$ cat src/rtl/itch_pkg.sv
// Shared ITCH constants and types used by the Add Order (no MPID) encoder and receive parser.
// The bit offsets below define where each field sits in the little-endian message image.
package itch_pkg;

  localparam logic [7:0] MSG_ADD_ORDER_NO_MPID = 8'h41;
  localparam int         ADD_ORDER_WORDS       = 5;
  localparam logic [7:0] ADD_ORDER_LAST_KEEP   = 8'h1F;
  localparam int         ADD_ORDER_IMAGE_BITS  = 64 * ADD_ORDER_WORDS;

  localparam int AO_MSG_TYPE_OFS       = 0;
  localparam int AO_TIMESTAMP_OFS      = 8;
  localparam int AO_ORDER_ID_OFS       = 40;
  localparam int AO_ORDER_BOOK_ID_OFS  = 104;
  localparam int AO_SIDE_OFS           = 136;
  localparam int AO_ORDER_BOOK_POS_OFS = 144;
  localparam int AO_QUANTITY_OFS       = 176;
  localparam int AO_PRICE_OFS          = 240;
  localparam int AO_ORDER_ATTR_OFS     = 272;
  localparam int AO_LOT_TYPE_OFS       = 288;

  typedef struct packed {
    logic [31:0] timeStamp;
    logic [63:0] orderID;
    logic [31:0] orderBookID;
    logic [7:0]  side;
    logic [31:0] orderBookPosition;
    logic [63:0] quantity;
    logic [31:0] price;
    logic [15:0] orderAttributes;
    logic [7:0]  lotType;
  } addOrderFields_t;

  typedef enum logic {
    ENC_IDLE,
    ENC_SEND
  } encState_t;

  // Bytes above lotType stay zero so the final word carries a clean pad.
  function automatic logic [ADD_ORDER_IMAGE_BITS-1:0] buildAddOrderImage(input addOrderFields_t f);
    logic [ADD_ORDER_IMAGE_BITS-1:0] img;
    img = '0;
    img[AO_MSG_TYPE_OFS       +: 8]  = MSG_ADD_ORDER_NO_MPID;
    img[AO_TIMESTAMP_OFS      +: 32] = f.timeStamp;
    img[AO_ORDER_ID_OFS       +: 64] = f.orderID;
    img[AO_ORDER_BOOK_ID_OFS  +: 32] = f.orderBookID;
    img[AO_SIDE_OFS           +: 8]  = f.side;
    img[AO_ORDER_BOOK_POS_OFS +: 32] = f.orderBookPosition;
    img[AO_QUANTITY_OFS       +: 64] = f.quantity;
    img[AO_PRICE_OFS          +: 32] = f.price;
    img[AO_ORDER_ATTR_OFS     +: 16] = f.orderAttributes;
    img[AO_LOT_TYPE_OFS       +: 8]  = f.lotType;
    return img;
  endfunction

endpackage

$ cat src/rtl/itch_add_order_no_mpid_encoder_if.sv
// Field-bundle input handshake and 64-bit word-stream output of the Add Order encoder.
interface itch_add_order_no_mpid_encoder_if;

  logic        inValid;
  logic        inReady;
  logic [31:0] timeStamp;
  logic [63:0] orderID;
  logic [31:0] orderBookID;
  logic [7:0]  side;
  logic [31:0] orderBookPosition;
  logic [63:0] quantity;
  logic [31:0] price;
  logic [15:0] orderAttributes;
  logic [7:0]  lotType;

  logic        outValid;
  logic        outReady;
  logic [63:0] outData;
  logic [7:0]  outKeep;
  logic        outLast;
  logic [2:0]  wordIdx;

  modport master (
    output inValid, timeStamp, orderID, orderBookID, side, orderBookPosition,
           quantity, price, orderAttributes, lotType, outReady,
    input  inReady, outValid, outData, outKeep, outLast, wordIdx
  );

  modport slave (
    input  inValid, timeStamp, orderID, orderBookID, side, orderBookPosition,
           quantity, price, orderAttributes, lotType, outReady,
    output inReady, outValid, outData, outKeep, outLast, wordIdx
  );

endinterface

$ cat src/rtl/itch_add_order_no_mpid_encoder.sv
// Serialises one ITCH Add Order (no MPID) field bundle into five 64-bit words,
// accepting the next bundle on the final beat so messages run back-to-back.
module itch_add_order_no_mpid_encoder
  import itch_pkg::*;
(
  input logic clk,
  input logic rst,
  itch_add_order_no_mpid_encoder_if.slave bus
);

  localparam logic [2:0] LAST_WORD_IDX = 3'(ADD_ORDER_WORDS - 1);

  encState_t                       state, stateNext;
  logic [2:0]                      wordIdxReg, wordIdxNext;
  addOrderFields_t                 holdReg, inFields;
  logic [ADD_ORDER_IMAGE_BITS-1:0] image;
  logic                            capture;
  logic                            inReadyInt;
  logic                            sending;
  logic [63:0]                     wordData;

  always_comb begin
    inFields.timeStamp         = bus.timeStamp;
    inFields.orderID           = bus.orderID;
    inFields.orderBookID       = bus.orderBookID;
    inFields.side              = bus.side;
    inFields.orderBookPosition = bus.orderBookPosition;
    inFields.quantity          = bus.quantity;
    inFields.price             = bus.price;
    inFields.orderAttributes   = bus.orderAttributes;
    inFields.lotType           = bus.lotType;
  end

  // The final beat doubles as an accept slot, which is the only input-to-output path.
  always_comb begin
    stateNext   = state;
    wordIdxNext = wordIdxReg;
    inReadyInt  = 1'b0;
    capture     = 1'b0;
    case (state)
      ENC_IDLE: begin
        inReadyInt = 1'b1;
        if (bus.inValid) begin
          capture     = 1'b1;
          wordIdxNext = 3'd0;
          stateNext   = ENC_SEND;
        end
      end
      ENC_SEND: begin
        if (bus.outReady) begin
          if (wordIdxReg == LAST_WORD_IDX) begin
            inReadyInt  = 1'b1;
            wordIdxNext = 3'd0;
            if (bus.inValid) begin
              capture = 1'b1;
            end else begin
              stateNext = ENC_IDLE;
            end
          end else begin
            wordIdxNext = wordIdxReg + 3'd1;
          end
        end
      end
      default: stateNext = ENC_IDLE;
    endcase
  end

  always_ff @(posedge clk or negedge rst) begin
    if (!rst) begin
      state      <= ENC_IDLE;
      wordIdxReg <= 3'd0;
      holdReg    <= '0;
    end else begin
      state      <= stateNext;
      wordIdxReg <= wordIdxNext;
      if (capture) begin
        holdReg <= inFields;
      end
    end
  end

  assign image   = buildAddOrderImage(holdReg);
  assign sending = (state == ENC_SEND);

  always_comb begin
    wordData = '0;
    case (wordIdxReg)
      3'd0:    wordData = image[63:0];
      3'd1:    wordData = image[127:64];
      3'd2:    wordData = image[191:128];
      3'd3:    wordData = image[255:192];
      3'd4:    wordData = image[319:256];
      default: wordData = '0;
    endcase
  end

  assign bus.inReady  = inReadyInt;
  assign bus.outValid = sending;
  assign bus.wordIdx  = wordIdxReg;
  assign bus.outData  = sending ? wordData : 64'd0;
  assign bus.outLast  = sending && (wordIdxReg == LAST_WORD_IDX);
  assign bus.outKeep  = !sending ? 8'h00 :
                        (wordIdxReg == LAST_WORD_IDX) ? ADD_ORDER_LAST_KEEP : 8'hFF;

endmodule
$ cat src/flat_wrapper.sv
// flat-port wrapper written by rule: the top's interface ports become plain ports
module itch_add_order_no_mpid_encoder_flat import itch_pkg::*;
  (clk, rst, bus_inValid, bus_timeStamp, bus_orderID, bus_orderBookID, bus_side, bus_orderBookPosition, bus_quantity, bus_price, bus_orderAttributes, bus_lotType, bus_outReady, bus_inReady, bus_outValid, bus_outData, bus_outKeep, bus_outLast, bus_wordIdx);
  itch_add_order_no_mpid_encoder_if bus_i ();
  input logic clk;
  input logic rst;
  input wire logic [$bits(bus_i.inValid)-1:0] bus_inValid;
  input wire logic [$bits(bus_i.timeStamp)-1:0] bus_timeStamp;
  input wire logic [$bits(bus_i.orderID)-1:0] bus_orderID;
  input wire logic [$bits(bus_i.orderBookID)-1:0] bus_orderBookID;
  input wire logic [$bits(bus_i.side)-1:0] bus_side;
  input wire logic [$bits(bus_i.orderBookPosition)-1:0] bus_orderBookPosition;
  input wire logic [$bits(bus_i.quantity)-1:0] bus_quantity;
  input wire logic [$bits(bus_i.price)-1:0] bus_price;
  input wire logic [$bits(bus_i.orderAttributes)-1:0] bus_orderAttributes;
  input wire logic [$bits(bus_i.lotType)-1:0] bus_lotType;
  input wire logic [$bits(bus_i.outReady)-1:0] bus_outReady;
  output wire logic [$bits(bus_i.inReady)-1:0] bus_inReady;
  output wire logic [$bits(bus_i.outValid)-1:0] bus_outValid;
  output wire logic [$bits(bus_i.outData)-1:0] bus_outData;
  output wire logic [$bits(bus_i.outKeep)-1:0] bus_outKeep;
  output wire logic [$bits(bus_i.outLast)-1:0] bus_outLast;
  output wire logic [$bits(bus_i.wordIdx)-1:0] bus_wordIdx;
  assign bus_i.inValid = bus_inValid;
  assign bus_i.timeStamp = bus_timeStamp;
  assign bus_i.orderID = bus_orderID;
  assign bus_i.orderBookID = bus_orderBookID;
  assign bus_i.side = bus_side;
  assign bus_i.orderBookPosition = bus_orderBookPosition;
  assign bus_i.quantity = bus_quantity;
  assign bus_i.price = bus_price;
  assign bus_i.orderAttributes = bus_orderAttributes;
  assign bus_i.lotType = bus_lotType;
  assign bus_i.outReady = bus_outReady;
  assign bus_inReady = bus_i.inReady;
  assign bus_outValid = bus_i.outValid;
  assign bus_outData = bus_i.outData;
  assign bus_outKeep = bus_i.outKeep;
  assign bus_outLast = bus_i.outLast;
  assign bus_wordIdx = bus_i.wordIdx;
  itch_add_order_no_mpid_encoder u_core (.clk(clk), .rst(rst), .bus(bus_i));
endmodule
$ cat config.mk
export PLATFORM = ihp-sg13g2
export DESIGN_NAME = itch_add_order_no_mpid_encoder_flat
export DESIGN_NICKNAME = d
export VERILOG_FILES = /design/src/rtl/itch_pkg.sv /design/src/rtl/itch_add_order_no_mpid_encoder_if.sv /design/src/rtl/itch_add_order_no_mpid_encoder.sv /design/src/flat_wrapper.sv
export SDC_FILE = /design/constraint.sdc
export NUM_CORES = 1
export LEC_CHECK = 0
export ABC_AREA = 1
export BUFFER_PORTS_ARGS = -buffer_cell sg13g2_buf_2
export CORE_MARGIN = 35
export CORE_UTILIZATION = 55
export CTS_CLUSTER_DIAMETER = 100
export DETAILED_ROUTE_END_ITERATION = 8
export GPL_TIMING_DRIVEN = 0
export HOLD_SLACK_MARGIN = 0.08
export PLACE_DENSITY = 0.82
export SYNTH_ARGS = -nofsm -noshare
export SYNTH_HDL_FRONTEND = slang
export SYNTH_SLANG_ARGS = --single-unit
$ cat constraint.sdc
create_clock -name clk -period 1.6 [get_ports clk]
set_input_delay 0.48 -clock clk [delete_from_list [all_inputs] [get_ports clk]]
set_output_delay 0.48 -clock clk [all_outputs]
set_load 0.03 [all_outputs]
==> results.yml, run 1 <==
outcome:
  status: "finished with violations"
  violations: "negative setup slack"
yosys:
  synth.most_common_cell: "nand2_1"
  synth_cell_type_count: 22
  synth_warnings: 1
  synth_flop_cell: "dfrbpq_1"
  yosys.area.top_type_share_pct: 52.0
  avgSynthCellArea_um2: 15.6
  synth_nets: 2051
  synthCells: 1759
  synth_top_cells_by_area: "dfrbpq_1, o21ai_1, nand2_1, buf_16, inv_1"
  yosysTopAreaCell: "dfrbpq_1"
  synth_common_cells: "nand2_1, inv_1, o21ai_1"
  yosysSeqAreaShare_pct: 52.0
  synth_seq_cells: 292
  syn-cell-area_mm2: 0.0275
worst_hold_path:
  worstHoldStart: "u_core.holdReg[281]$_DFFE_PN0P_"
  holdPathStages: 2
  min_path_type: "reg -> reg"
  whs_endpoint: "u_core.holdReg[281]$_DFFE_PN0P_"
timing:
  period_share_pct: 143
  hold_violations: 0
  tightest_slew_ns: 0.387
  fmax_ghz: 0.436
  setup_ws_ns: -0.695
  min_period_ns: 2.30
  rsz0062_at_grt: "true"
  drv_fanout: 0
  skew_ns: 0.0154
  slew_headroom_pct: 84.6
  drv_slew: 0
  setup_viol: 358
route:
  wirelength_metal2_mm: 49.2
  highest_layer: "Metal5"
  ant_nets: 0
  viasPerCell: 6.95
  wl_mm: 114
  metal3WireLength_mm: 46.7
  initialDrtViolationCount: 1912
  detail_route.wl_per_cell_um: 45.9
  dr_wl_metal4_mm: 17.1
  firstDrtPassIters: 5
  dr_total_vias: 17200
  drc: 0
clock_network:
  clock_latency_ns: 0.32
  path_clk_slew_ns: 0.03
  h-tree-depth: 3
  clock_path_buffers: 3
  cts_tree: "built"
  clock-sinks: 292
  cts_buffers: 46
  cts_root_buffer: "buf_8"
  cts-hold-fix-buffers: 0
place:
  port-buffer-count: 369
  pre_cts_ws_ns: -1.42
  place_congestion: 0.622
  hpwl_mm: 72.7
  placedInstanceArea_mm2: 0.0322
global_routing:
  grt_pass1_wl_mm: 133
  antenna_found_initial: 0
  grt.total_usage_pct: 14.2
  grt_pass1_vias: 15200
  grt_overflow: 0
  grt_max_degree: 9
floorplanning:
  tap_cells: 0
  die-area_mm2: 0.0862
  start_util_pct: 56.2
  coreArea_mm2: 0.0489
  num_io_pins: 370
  die_w_um: 294
  core.rowCount: 58
  die_h_um: 294
finish:
  diodes: 0
  area_growth_pct: 52.4
  fill_cells: 1313
  final_area_mm2: 0.0419
  finish.utilization_pct: 85.7
  final_nets: 2764
  layout-drive-gt1-share_pct: 40.2
power:
  power.density_mw_per_mm2: 952
  vdd_ir_drop_max_uv: 43000
  leakage_uw: 1.01
worst_setup_path:
  crit_family: "buffers and inverters"
  cp.required_ns: 1.78
  crit_type: "reg -> reg"
  timing.rr.start: "u_core.bus.wordIdx[0]$_DFFE_PN0P_"
  worst_ep_arrival_time_ns: 2.48
  critical_path.endpoint_type: "flip-flop"
  rrSetupSlack_ns: -0.70
  reg2reg_to: "u_core.bus.wordIdx[1]$_DFFE_PN0P_"
  slowest_stage: "dfrbpq_2"
  crit_path_max_incr_delay_ns: 0.21
  reg2reg_depth: 25
  crit_path_frequent_cell: "buf_1"
  crit_buf_inv: 22
  crit_fanout: 3
  critPathLaunchType: "flip-flop"
run:
  cap_violations: 0
## metal layers
metal	track usage, %	vias to the layer above
Metal1	-	7148
Metal2	33.4	8302
Metal3	22.1	1683
Metal4	2.28	55
Metal5	0.220	-
## placed cells by master (no fill, tap or decap), types with 2 or more instances in the layout
cell type,instances
dfrbpq_2,4
a21oi_2,54
inv_1,295
nor2b_2,11
buf_8,126
nand3_1,85
nand2_2,108
buf_16,190
buf_4,34
inv_4,4
nor2_1,66
nor3_2,2
a22oi_1,2
dfrbpq_1,288
nor2_2,132
buf_2,327
nand2_1,238
nor2b_1,7
a21oi_1,46
buf_1,156
o21ai_1,296
## sequential cells by signal (all words and copies together) (netlist names)
name                 flops
u_core.bus.outValid      1
u_core.holdReg         288
u_core.bus.wordIdx       3
## cell type report
type / count / area (um^2) / area share, %
buffer: 105 / 3200 / 7.64
clock buffer: 49 / 2030 / 4.84
clock inverter: 1 / 10.9 / 0.0260
inverter: 300 / 1660 / 3.97
multi-input combinational: 1048 / 9750 / 23.3
sequential: 292 / 14300 / 34.1
timing repair buffer: 679 / 11000 / 26.1
## worst max path at each step
stage / start / endpoint / slack, ns / depth (start not counted)
after floorplan: u_core.bus.wordIdx[0]$_DFFE_PN0P_ / bus_outData[0] / 0.02 / 7
after CTS: u_core.bus.wordIdx[0]$_DFFE_PN0P_ / bus_outData[14] / -0.45 / 9
final: u_core.bus.wordIdx[0]$_DFFE_PN0P_ / u_core.bus.wordIdx[1]$_DFFE_PN0P_ / -0.70 / 25
after global placement: rst / u_core.holdReg[66]$_DFFE_PN0P_ / -2.69 / 1
after global routing: u_core.bus.wordIdx[0]$_DFFE_PN0P_ / u_core.bus.wordIdx[1]$_DFFE_PN0P_ / -0.75 / 25
after detailed placement: u_core.bus.wordIdx[1]$_DFFE_PN0P_ / u_core.holdReg[139]$_DFFE_PN0P_ / -1.42 / 16
## power breakdown
part | switching [uW] | internal, uW
Sequential | 1360 | 14200
Clock | 2390 | 4040
Combinational | 9180 | 8690
Total | 12900 | 27000
## stage by stage
step | instances | TNS, ns | hold slack, ns | total power, uW
after detailed placement | 2286 | -359.32 | 0.280 | 25800
after CTS | 2409 | -45.53 | 0.288 | 36600
final | 2474 | -111.40 | 0.288 | 39900
after global routing | 2474 | -134.21 | 0.300 | 40800
after global placement | 2128 | -755.06 | 0.276 | 25200
after floorplan | 1759 | 0 | 0.264 | 21400
## worst reg2reg max path, stage delays in order, from the launching register on
cell	delay, ns
dfrbpq_2	0.21
buf_8	0.09
buf_16	0.07
nand2_2	0.04
buf_2	0.08
buf_1	0.06
buf_1	0.08
buf_1	0.09
buf_1	0.07
buf_1	0.08
buf_1	0.10
buf_1	0.08
buf_1	0.08
buf_1	0.08
buf_1	0.09
buf_1	0.08
buf_1	0.09
buf_1	0.08
buf_1	0.08
buf_1	0.07
buf_1	0.07
buf_1	0.07
buf_1	0.08
buf_1	0.08
nand4_1	0.11
o21ai_1	0.07
## timing repair
item,4_1_cts,5_1_grt
endpoints found under the setup margin,358,358
resized for setup,552,330
setup buffers,74,86
pin swaps,89,132
## kinds of logic after synthesis
logic type | count (synthesis) | synth area share (%)
AO/OA/AOI/OAI | 398 | 13.4
buffers and inverters | 419 | 16.0
flip-flops | 292 | 52.0
AND/OR/NAND/NOR | 650 | 18.6
No activity file was read; power rests on OpenSTA's default activity.
==> run 2, diff against run 1 <==
--- a/config.mk
+++ b/config.mk
@@ -6,7 +6,7 @@
 export NUM_CORES = 1
 export LEC_CHECK = 0
 export ABC_AREA = 1
-export BUFFER_PORTS_ARGS = -buffer_cell sg13g2_buf_2
+export BUFFER_PORTS_ARGS = -buffer_cell sg13g2_buf_4
 export CORE_MARGIN = 35
 export CORE_UTILIZATION = 55
 export CTS_CLUSTER_DIAMETER = 100
==> results.yml, run 2 (synthesis results as in run 1) <==
outcome:
  status: "finished with violations"
  violations: "negative setup slack"
clock_network:
  clock_path_buffers: 3
  clock_latency_ns: 0.32
  cts_buffers: 46
  clock-sinks: 292
  cts_root_buffer: "buf_8"
  path_clk_slew_ns: 0.03
  h-tree-depth: 3
  cts_tree: "built"
power:
  power.density_mw_per_mm2: 923
  vdd_ir_drop_max_uv: 40400
  p_int_uw: 27300
  total_power_uw: 40400
  p_comb_share_pct: 45.3
  power_frac_clock_pct: 16.0
  switching_power_uw: 13200
  leakage_uw: 0.961
  swShare_pct: 32.5
  p_seq_share_pct: 38.7
worst_setup_path:
  endpoint: "bus_outData[37]"
  cp_cell_sequence: "buf_8 > nor2_2 > buf_8 > buf_16 > nand2_2 > buf_8 > buf_16 > buf_16 > buf_8 > o21ai_1 > nor2_1 > nor2b_1 > buf_4"
  rrSetupSlack_ns: -0.46
  slowest_stage: "dfrbpq_2"
  crit_type: "reg -> out"
  critical_path.endpoint_type: "primary output"
  reg2reg_to: "u_core.bus.wordIdx[1]$_DFFE_PN0P_"
  reg2reg_depth: 23
  worst_ep_arrival_time_ns: 1.79
  crit_path_max_incr_delay_ns: 0.23
  setup.worst_path.start: "u_core.bus.wordIdx[0]$_DFFE_PN0P_"
  critPathLaunchType: "flip-flop"
  crit_fanout: 7
  cp.required_ns: 1.12
  timing.rr.start: "u_core.bus.wordIdx[0]$_DFFE_PN0P_"
  crit_path_frequent_cell: "buf_8"
finish:
  diodes: 0
  final_nets: 2751
  area_growth_pct: 59.4
  final_cell_mix: "buf_4, inv_1, o21ai_1"
  largest_register_ffs: 288
  final_common_cell: "buf_4"
  layout-drive-gt1-share_pct: 42.3
  largest-register: "u_core.holdReg"
timing:
  setup_viol: 355
  tightest_slew_ns: 0.392
  setup_ws_ns: -0.669
  min_period_ns: 2.27
  timing.hold.ws_ns: 0.285
  drv_slew: 0
  skew_ns: 0.0188
  period_share_pct: 142
  slew_headroom_pct: 84.4
  rsz0062_at_grt: "true"
  fmax_ghz: 0.441
  drv_fanout: 0
  hold_violations: 0
  setup_tns_ns: -71.29
global_routing:
  grt.total_usage_pct: 13.9
  grt_max_degree: 9
  grt_overflow: 0
  grt_pass1_wl_mm: 130
  grt_pass1_vias: 14800
  antenna_found_initial: 0
worst_hold_path:
  min_path_type: "reg -> reg"
place:
  pre_cts_ws_ns: -1.42
  place_congestion: 0.617
  hpwl_mm: 73.3
  port-buffer-count: 369
route:
  firstDrtPassIters: 5
  viasPerCell: 7.03
  dr_wl_metal4_mm: 17.1
  detail_route.wl_per_cell_um: 47.1
  wirelength_metal2_mm: 50.9
  ant_nets: 0
  wl_mm: 116
  initialDrtViolationCount: 1815
  highest_layer: "Metal5"
  metal3WireLength_mm: 47.5
  drc: 0
  dr_total_vias: 17300
floorplanning:
  die-area_mm2: 0.0862
  die_h_um: 294
  tap_cells: 0
  start_util_pct: 56.2
  die_w_um: 294
  num_io_pins: 370
  coreArea_mm2: 0.0489
  core.rowCount: 58
run:
  cap_violations: 0
-- run 2: cell types whose count changed in the layout (fill, tap and decap cells not counted), moves of 2 or more --
| cell | delta |
|---|---|
| buf_8 | +16 |
| inv_1 | +2 |
| buf_1 | -31 |
| a21oi_1 | -17 |
| buf_4 | +300 |
| nor2b_2 | -4 |
| nor2_1 | +3 |
| nor2_2 | -3 |
| a21oi_2 | +17 |
| nand2_1 | -21 |
| nor2b_1 | +4 |
| nand2_2 | +21 |
| buf_2 | -297 |
-- run 2: per-stage QoR --
step / cell area (um^2) / std cells / utilization (%)
after floorplan: 27700 / 1759 / -
after global placement: 33000 / 2128 / 67.5
after detailed placement: 34200 / 2285 / 69.8
after CTS: 39400 / 2395 / 80.5
after global routing: 43800 / 2461 / 89.5
final: 43800 / 2461 / 89.5
-- run 2: area by class of cell --
| cell class | count | area, um^2 |
|---|---|---|
| inverter | 300 | 1660 |
| sequential | 292 | 14300 |
| buffer | 110 | 3410 |
| multi-input combinational | 1048 | 9890 |
| timing repair buffer | 661 | 12500 |
| fill | 1083 | 5120 |
| clock buffer | 49 | 2030 |
| clock inverter | 1 | 10.9 |
-- run 2: worst max-delay path: cells and delay by family, from the launching register on --
family,cells,cell delay [ns]
AOI/OAI and AO/OA,1,0.16
buffers and inverters,8,0.73
DFF,1,0.23
and+or+nand+nor,4,0.33
-- run 2: routing by layer --
layer   up-vias  global-route usage, %
Metal4       68                   2.33
Metal2     8413                   32.0
Metal3     1704                   22.3
Metal5        -                      0
Metal1     7127                      -
-- run 2: power groups by stage --
stage | Sequential (uW) | Clock (uW) | Combinational (uW)
finish | 15600 | 6470 | 18300
global route | 15800 | 6610 | 19000
CTS | 15300 | 6230 | 14900
detailed placement | 15300 | 0 | 11400
global placement | 15200 | 0 | 10700
floorplan | 15000 | 0 | 6460
-- run 2: what timing repair did --
item | in CTS | in global routing
hold buffers | 0 | 0
endpoints found under the setup margin | 358 | 357
setup buffers | 63 | 81
hold endpoints to repair | 0 | 0
pin swaps | 69 | 146
resized for setup | 403 | 440
-- run 2: worst min path at each step --
stage / to / slack [ns] / cells past startpoint / from
final: u_core.holdReg[122]$_DFFE_PN0P_ / 0.29 / 2 / u_core.holdReg[122]$_DFFE_PN0P_
after detailed placement: u_core.holdReg[84]$_DFFE_PN0P_ / 0.28 / 2 / u_core.holdReg[84]$_DFFE_PN0P_
after global placement: u_core.holdReg[121]$_DFFE_PN0P_ / 0.28 / 2 / u_core.holdReg[121]$_DFFE_PN0P_
after floorplan: u_core.holdReg[19]$_DFFE_PN0P_ / 0.26 / 2 / u_core.holdReg[19]$_DFFE_PN0P_
after global routing: u_core.holdReg[60]$_DFFE_PN0P_ / 0.30 / 2 / u_core.holdReg[60]$_DFFE_PN0P_
after CTS: u_core.holdReg[84]$_DFFE_PN0P_ / 0.29 / 2 / u_core.holdReg[84]$_DFFE_PN0P_
==> run 3, diff against run 2 <==
--- a/config.mk
+++ b/config.mk
@@ -14,6 +14,7 @@
 export GPL_TIMING_DRIVEN = 0
 export HOLD_SLACK_MARGIN = 0.08
 export PLACE_DENSITY = 0.82
+export SKIP_LAST_GASP = 1
 export SYNTH_ARGS = -nofsm -noshare
 export SYNTH_HDL_FRONTEND = slang
 export SYNTH_SLANG_ARGS = --single-unit
==> results.yml, run 3 (synthesis results as in run 1) <==
outcome:
  status: "finished with violations"
  violations: "negative setup slack"
clock_network:
  cts_root_buffer: "buf_8"
  cts_tree: "built"
  cts_buffers: 46
  clock_path_buffers: 3
  path_clk_slew_ns: 0.03
  cts-hold-fix-buffers: 0
  clock-sinks: 292
  h-tree-depth: 3
  clock_latency_ns: 0.32
route:
  ant_nets: 0
  initialDrtViolationCount: 1428
  wl_mm: 104
  firstDrtPassIters: 5
  viasPerCell: 6.63
  detail_route.wl_per_cell_um: 42.7
  drc: 0
  dr_total_vias: 16200
worst_setup_path:
  crit_type: "reg -> out"
  crit_family: "buffers and inverters"
  timing.rr.start: "u_core.bus.wordIdx[0]$_DFFE_PN0P_"
  rrSetupSlack_ns: -0.51
  reg2reg_to: "u_core.bus.wordIdx[1]$_DFFE_PN0P_"
  endpoint: "bus_outData[54]"
  critPathLaunchType: "flip-flop"
  crit_fanout: 8
  cp.depth: 14
  slowest_stage: "dfrbpq_2"
  crit_path_max_incr_delay_ns: 0.23
  setup.worst_path.start: "u_core.bus.wordIdx[0]$_DFFE_PN0P_"
  cp.required_ns: 1.12
  worst_ep_arrival_time_ns: 1.71
  crit_path_frequent_cell: "buf_16"
  critical_path.endpoint_type: "primary output"
  crit_buf_inv: 8
  reg2reg_depth: 22
  cp_cell_sequence: "buf_8 > buf_16 > nand2_2 > nor2b_2 > buf_8 > buf_16 > buf_16 > buf_16 > buf_1 > nand2_1 > o21ai_1 > nor2_1 > nor2_2 > buf_8"
finish:
  largest_register_ffs: 288
  diodes: 0
  final_common_cell: "buf_4"
  area_growth_pct: 51.3
  final_cells: 2445
  layout-drive-gt1-share_pct: 36.3
  largest-register: "u_core.holdReg"
  final_cell_mix: "buf_4, o21ai_1, inv_1"
  final_nets: 2735
timing:
  drv_fanout: 0
  drv_slew: 0
  slew_headroom_pct: 86.4
  tightest_slew_ns: 0.341
  period_share_pct: 137
  rsz0062_at_grt: "true"
  setup_viol: 354
  hold_violations: 0
  timing.hold.ws_ns: 0.287
  skew_ns: 0.0206
  min_period_ns: 2.19
  setup_ws_ns: -0.587
  fmax_ghz: 0.457
floorplanning:
  die_w_um: 294
  start_util_pct: 56.2
  num_io_pins: 370
  tap_cells: 0
  die-area_mm2: 0.0862
  die_h_um: 294
  coreArea_mm2: 0.0489
  core.rowCount: 58
worst_hold_path:
  min_path_type: "reg -> reg"
  worstHoldStart: "u_core.holdReg[122]$_DFFE_PN0P_"
global_routing:
  grt_max_degree: 9
  grt.total_usage_pct: 13.8
  grt_pass1_wl_mm: 129
  antenna_found_initial: 0
  grt_overflow: 0
  grt_pass1_vias: 14800
place:
  pre_cts_ws_ns: -1.42
  hpwl_mm: 73.3
  dp.cells: 2285
  place_congestion: 0.617
  port-buffer-count: 369
power:
  power.density_mw_per_mm2: 930
  vdd_ir_drop_max_uv: 18400
  leakage_uw: 1.00
run:
  cap_violations: 0
## run 3: cell types whose count changed in the layout (fill, tap and decap cells not counted), sizes merged
cell	previous run	this run
buf	820	804
## run 3: area by class of cell
type                    count  area (um^2)
clock buffers              49         2030
clock inverters             1         10.9
inverters                 300         1670
multi-input cells        1048         9430
plain buffers             115         3410
flip-flops and latches    292        14300
repair buffers            640        10800
fillers                  1442         7330
## run 3: layer usage
layer | part of all wire, % | track usage, % | vias to the layer above | wire length, um
Metal5 | 0.47 | 0 | - | 491
Metal4 | 12 | 2.23 | 46 | 12800
Metal3 | 42 | 22.2 | 1346 | 44300
Metal2 | 45 | 31.8 | 7711 | 46800
Metal1 | - | - | 7107 | -
## run 3: how the worst min path moves through the flow
stage                                 endpoint  depth (start not counted)
2_1_floorplan   u_core.holdReg[19]$_DFFE_PN0P_                          2
3_3_place_gp   u_core.holdReg[121]$_DFFE_PN0P_                          2
3_5_place_dp    u_core.holdReg[84]$_DFFE_PN0P_                          2
4_1_cts         u_core.holdReg[84]$_DFFE_PN0P_                          2
5_1_grt        u_core.holdReg[132]$_DFFE_PN0P_                          2
6_report       u_core.holdReg[122]$_DFFE_PN0P_                          2
## run 3: per-stage QoR
stage	total power [uW]	TNS [ns]	utilization (%)	area, um^2
detailed placement	26700	-378.41	69.8	34200
global placement	26000	-281.97	67.5	33000
global route	39700	-86.89	85.0	41600
finish	38700	-58.00	85.0	41600
floorplan	21400	0	-	27700
CTS	36200	-26.16	80.0	39100
## run 3: worst register-to-register path: cells and delay by family, from the launching register on
family	cells	stage delay, ns
AND/OR/NAND/NOR	2	0.19
AO/OA/AOI/OAI	1	0.10
buffers and inverters	19	1.43
flip-flops	1	0.22
## run 3: power by group
group          total (uW)  internal (uW)  switching, uW
registers           15500          14200           1210
clock network        6350           4040           2310
logic               16900           8260           8640
total               38700          26500          12200
## run 3: repair_timing
| action | in CTS | in global routing |
|---|---|---|
| setup endpoints to repair | 358 | 351 |
| setup buffers | 63 | 61 |
| hold endpoints to repair | 0 | 0 |
| pin swaps | 68 | 95 |
| gates resized for setup | 371 | 224 |
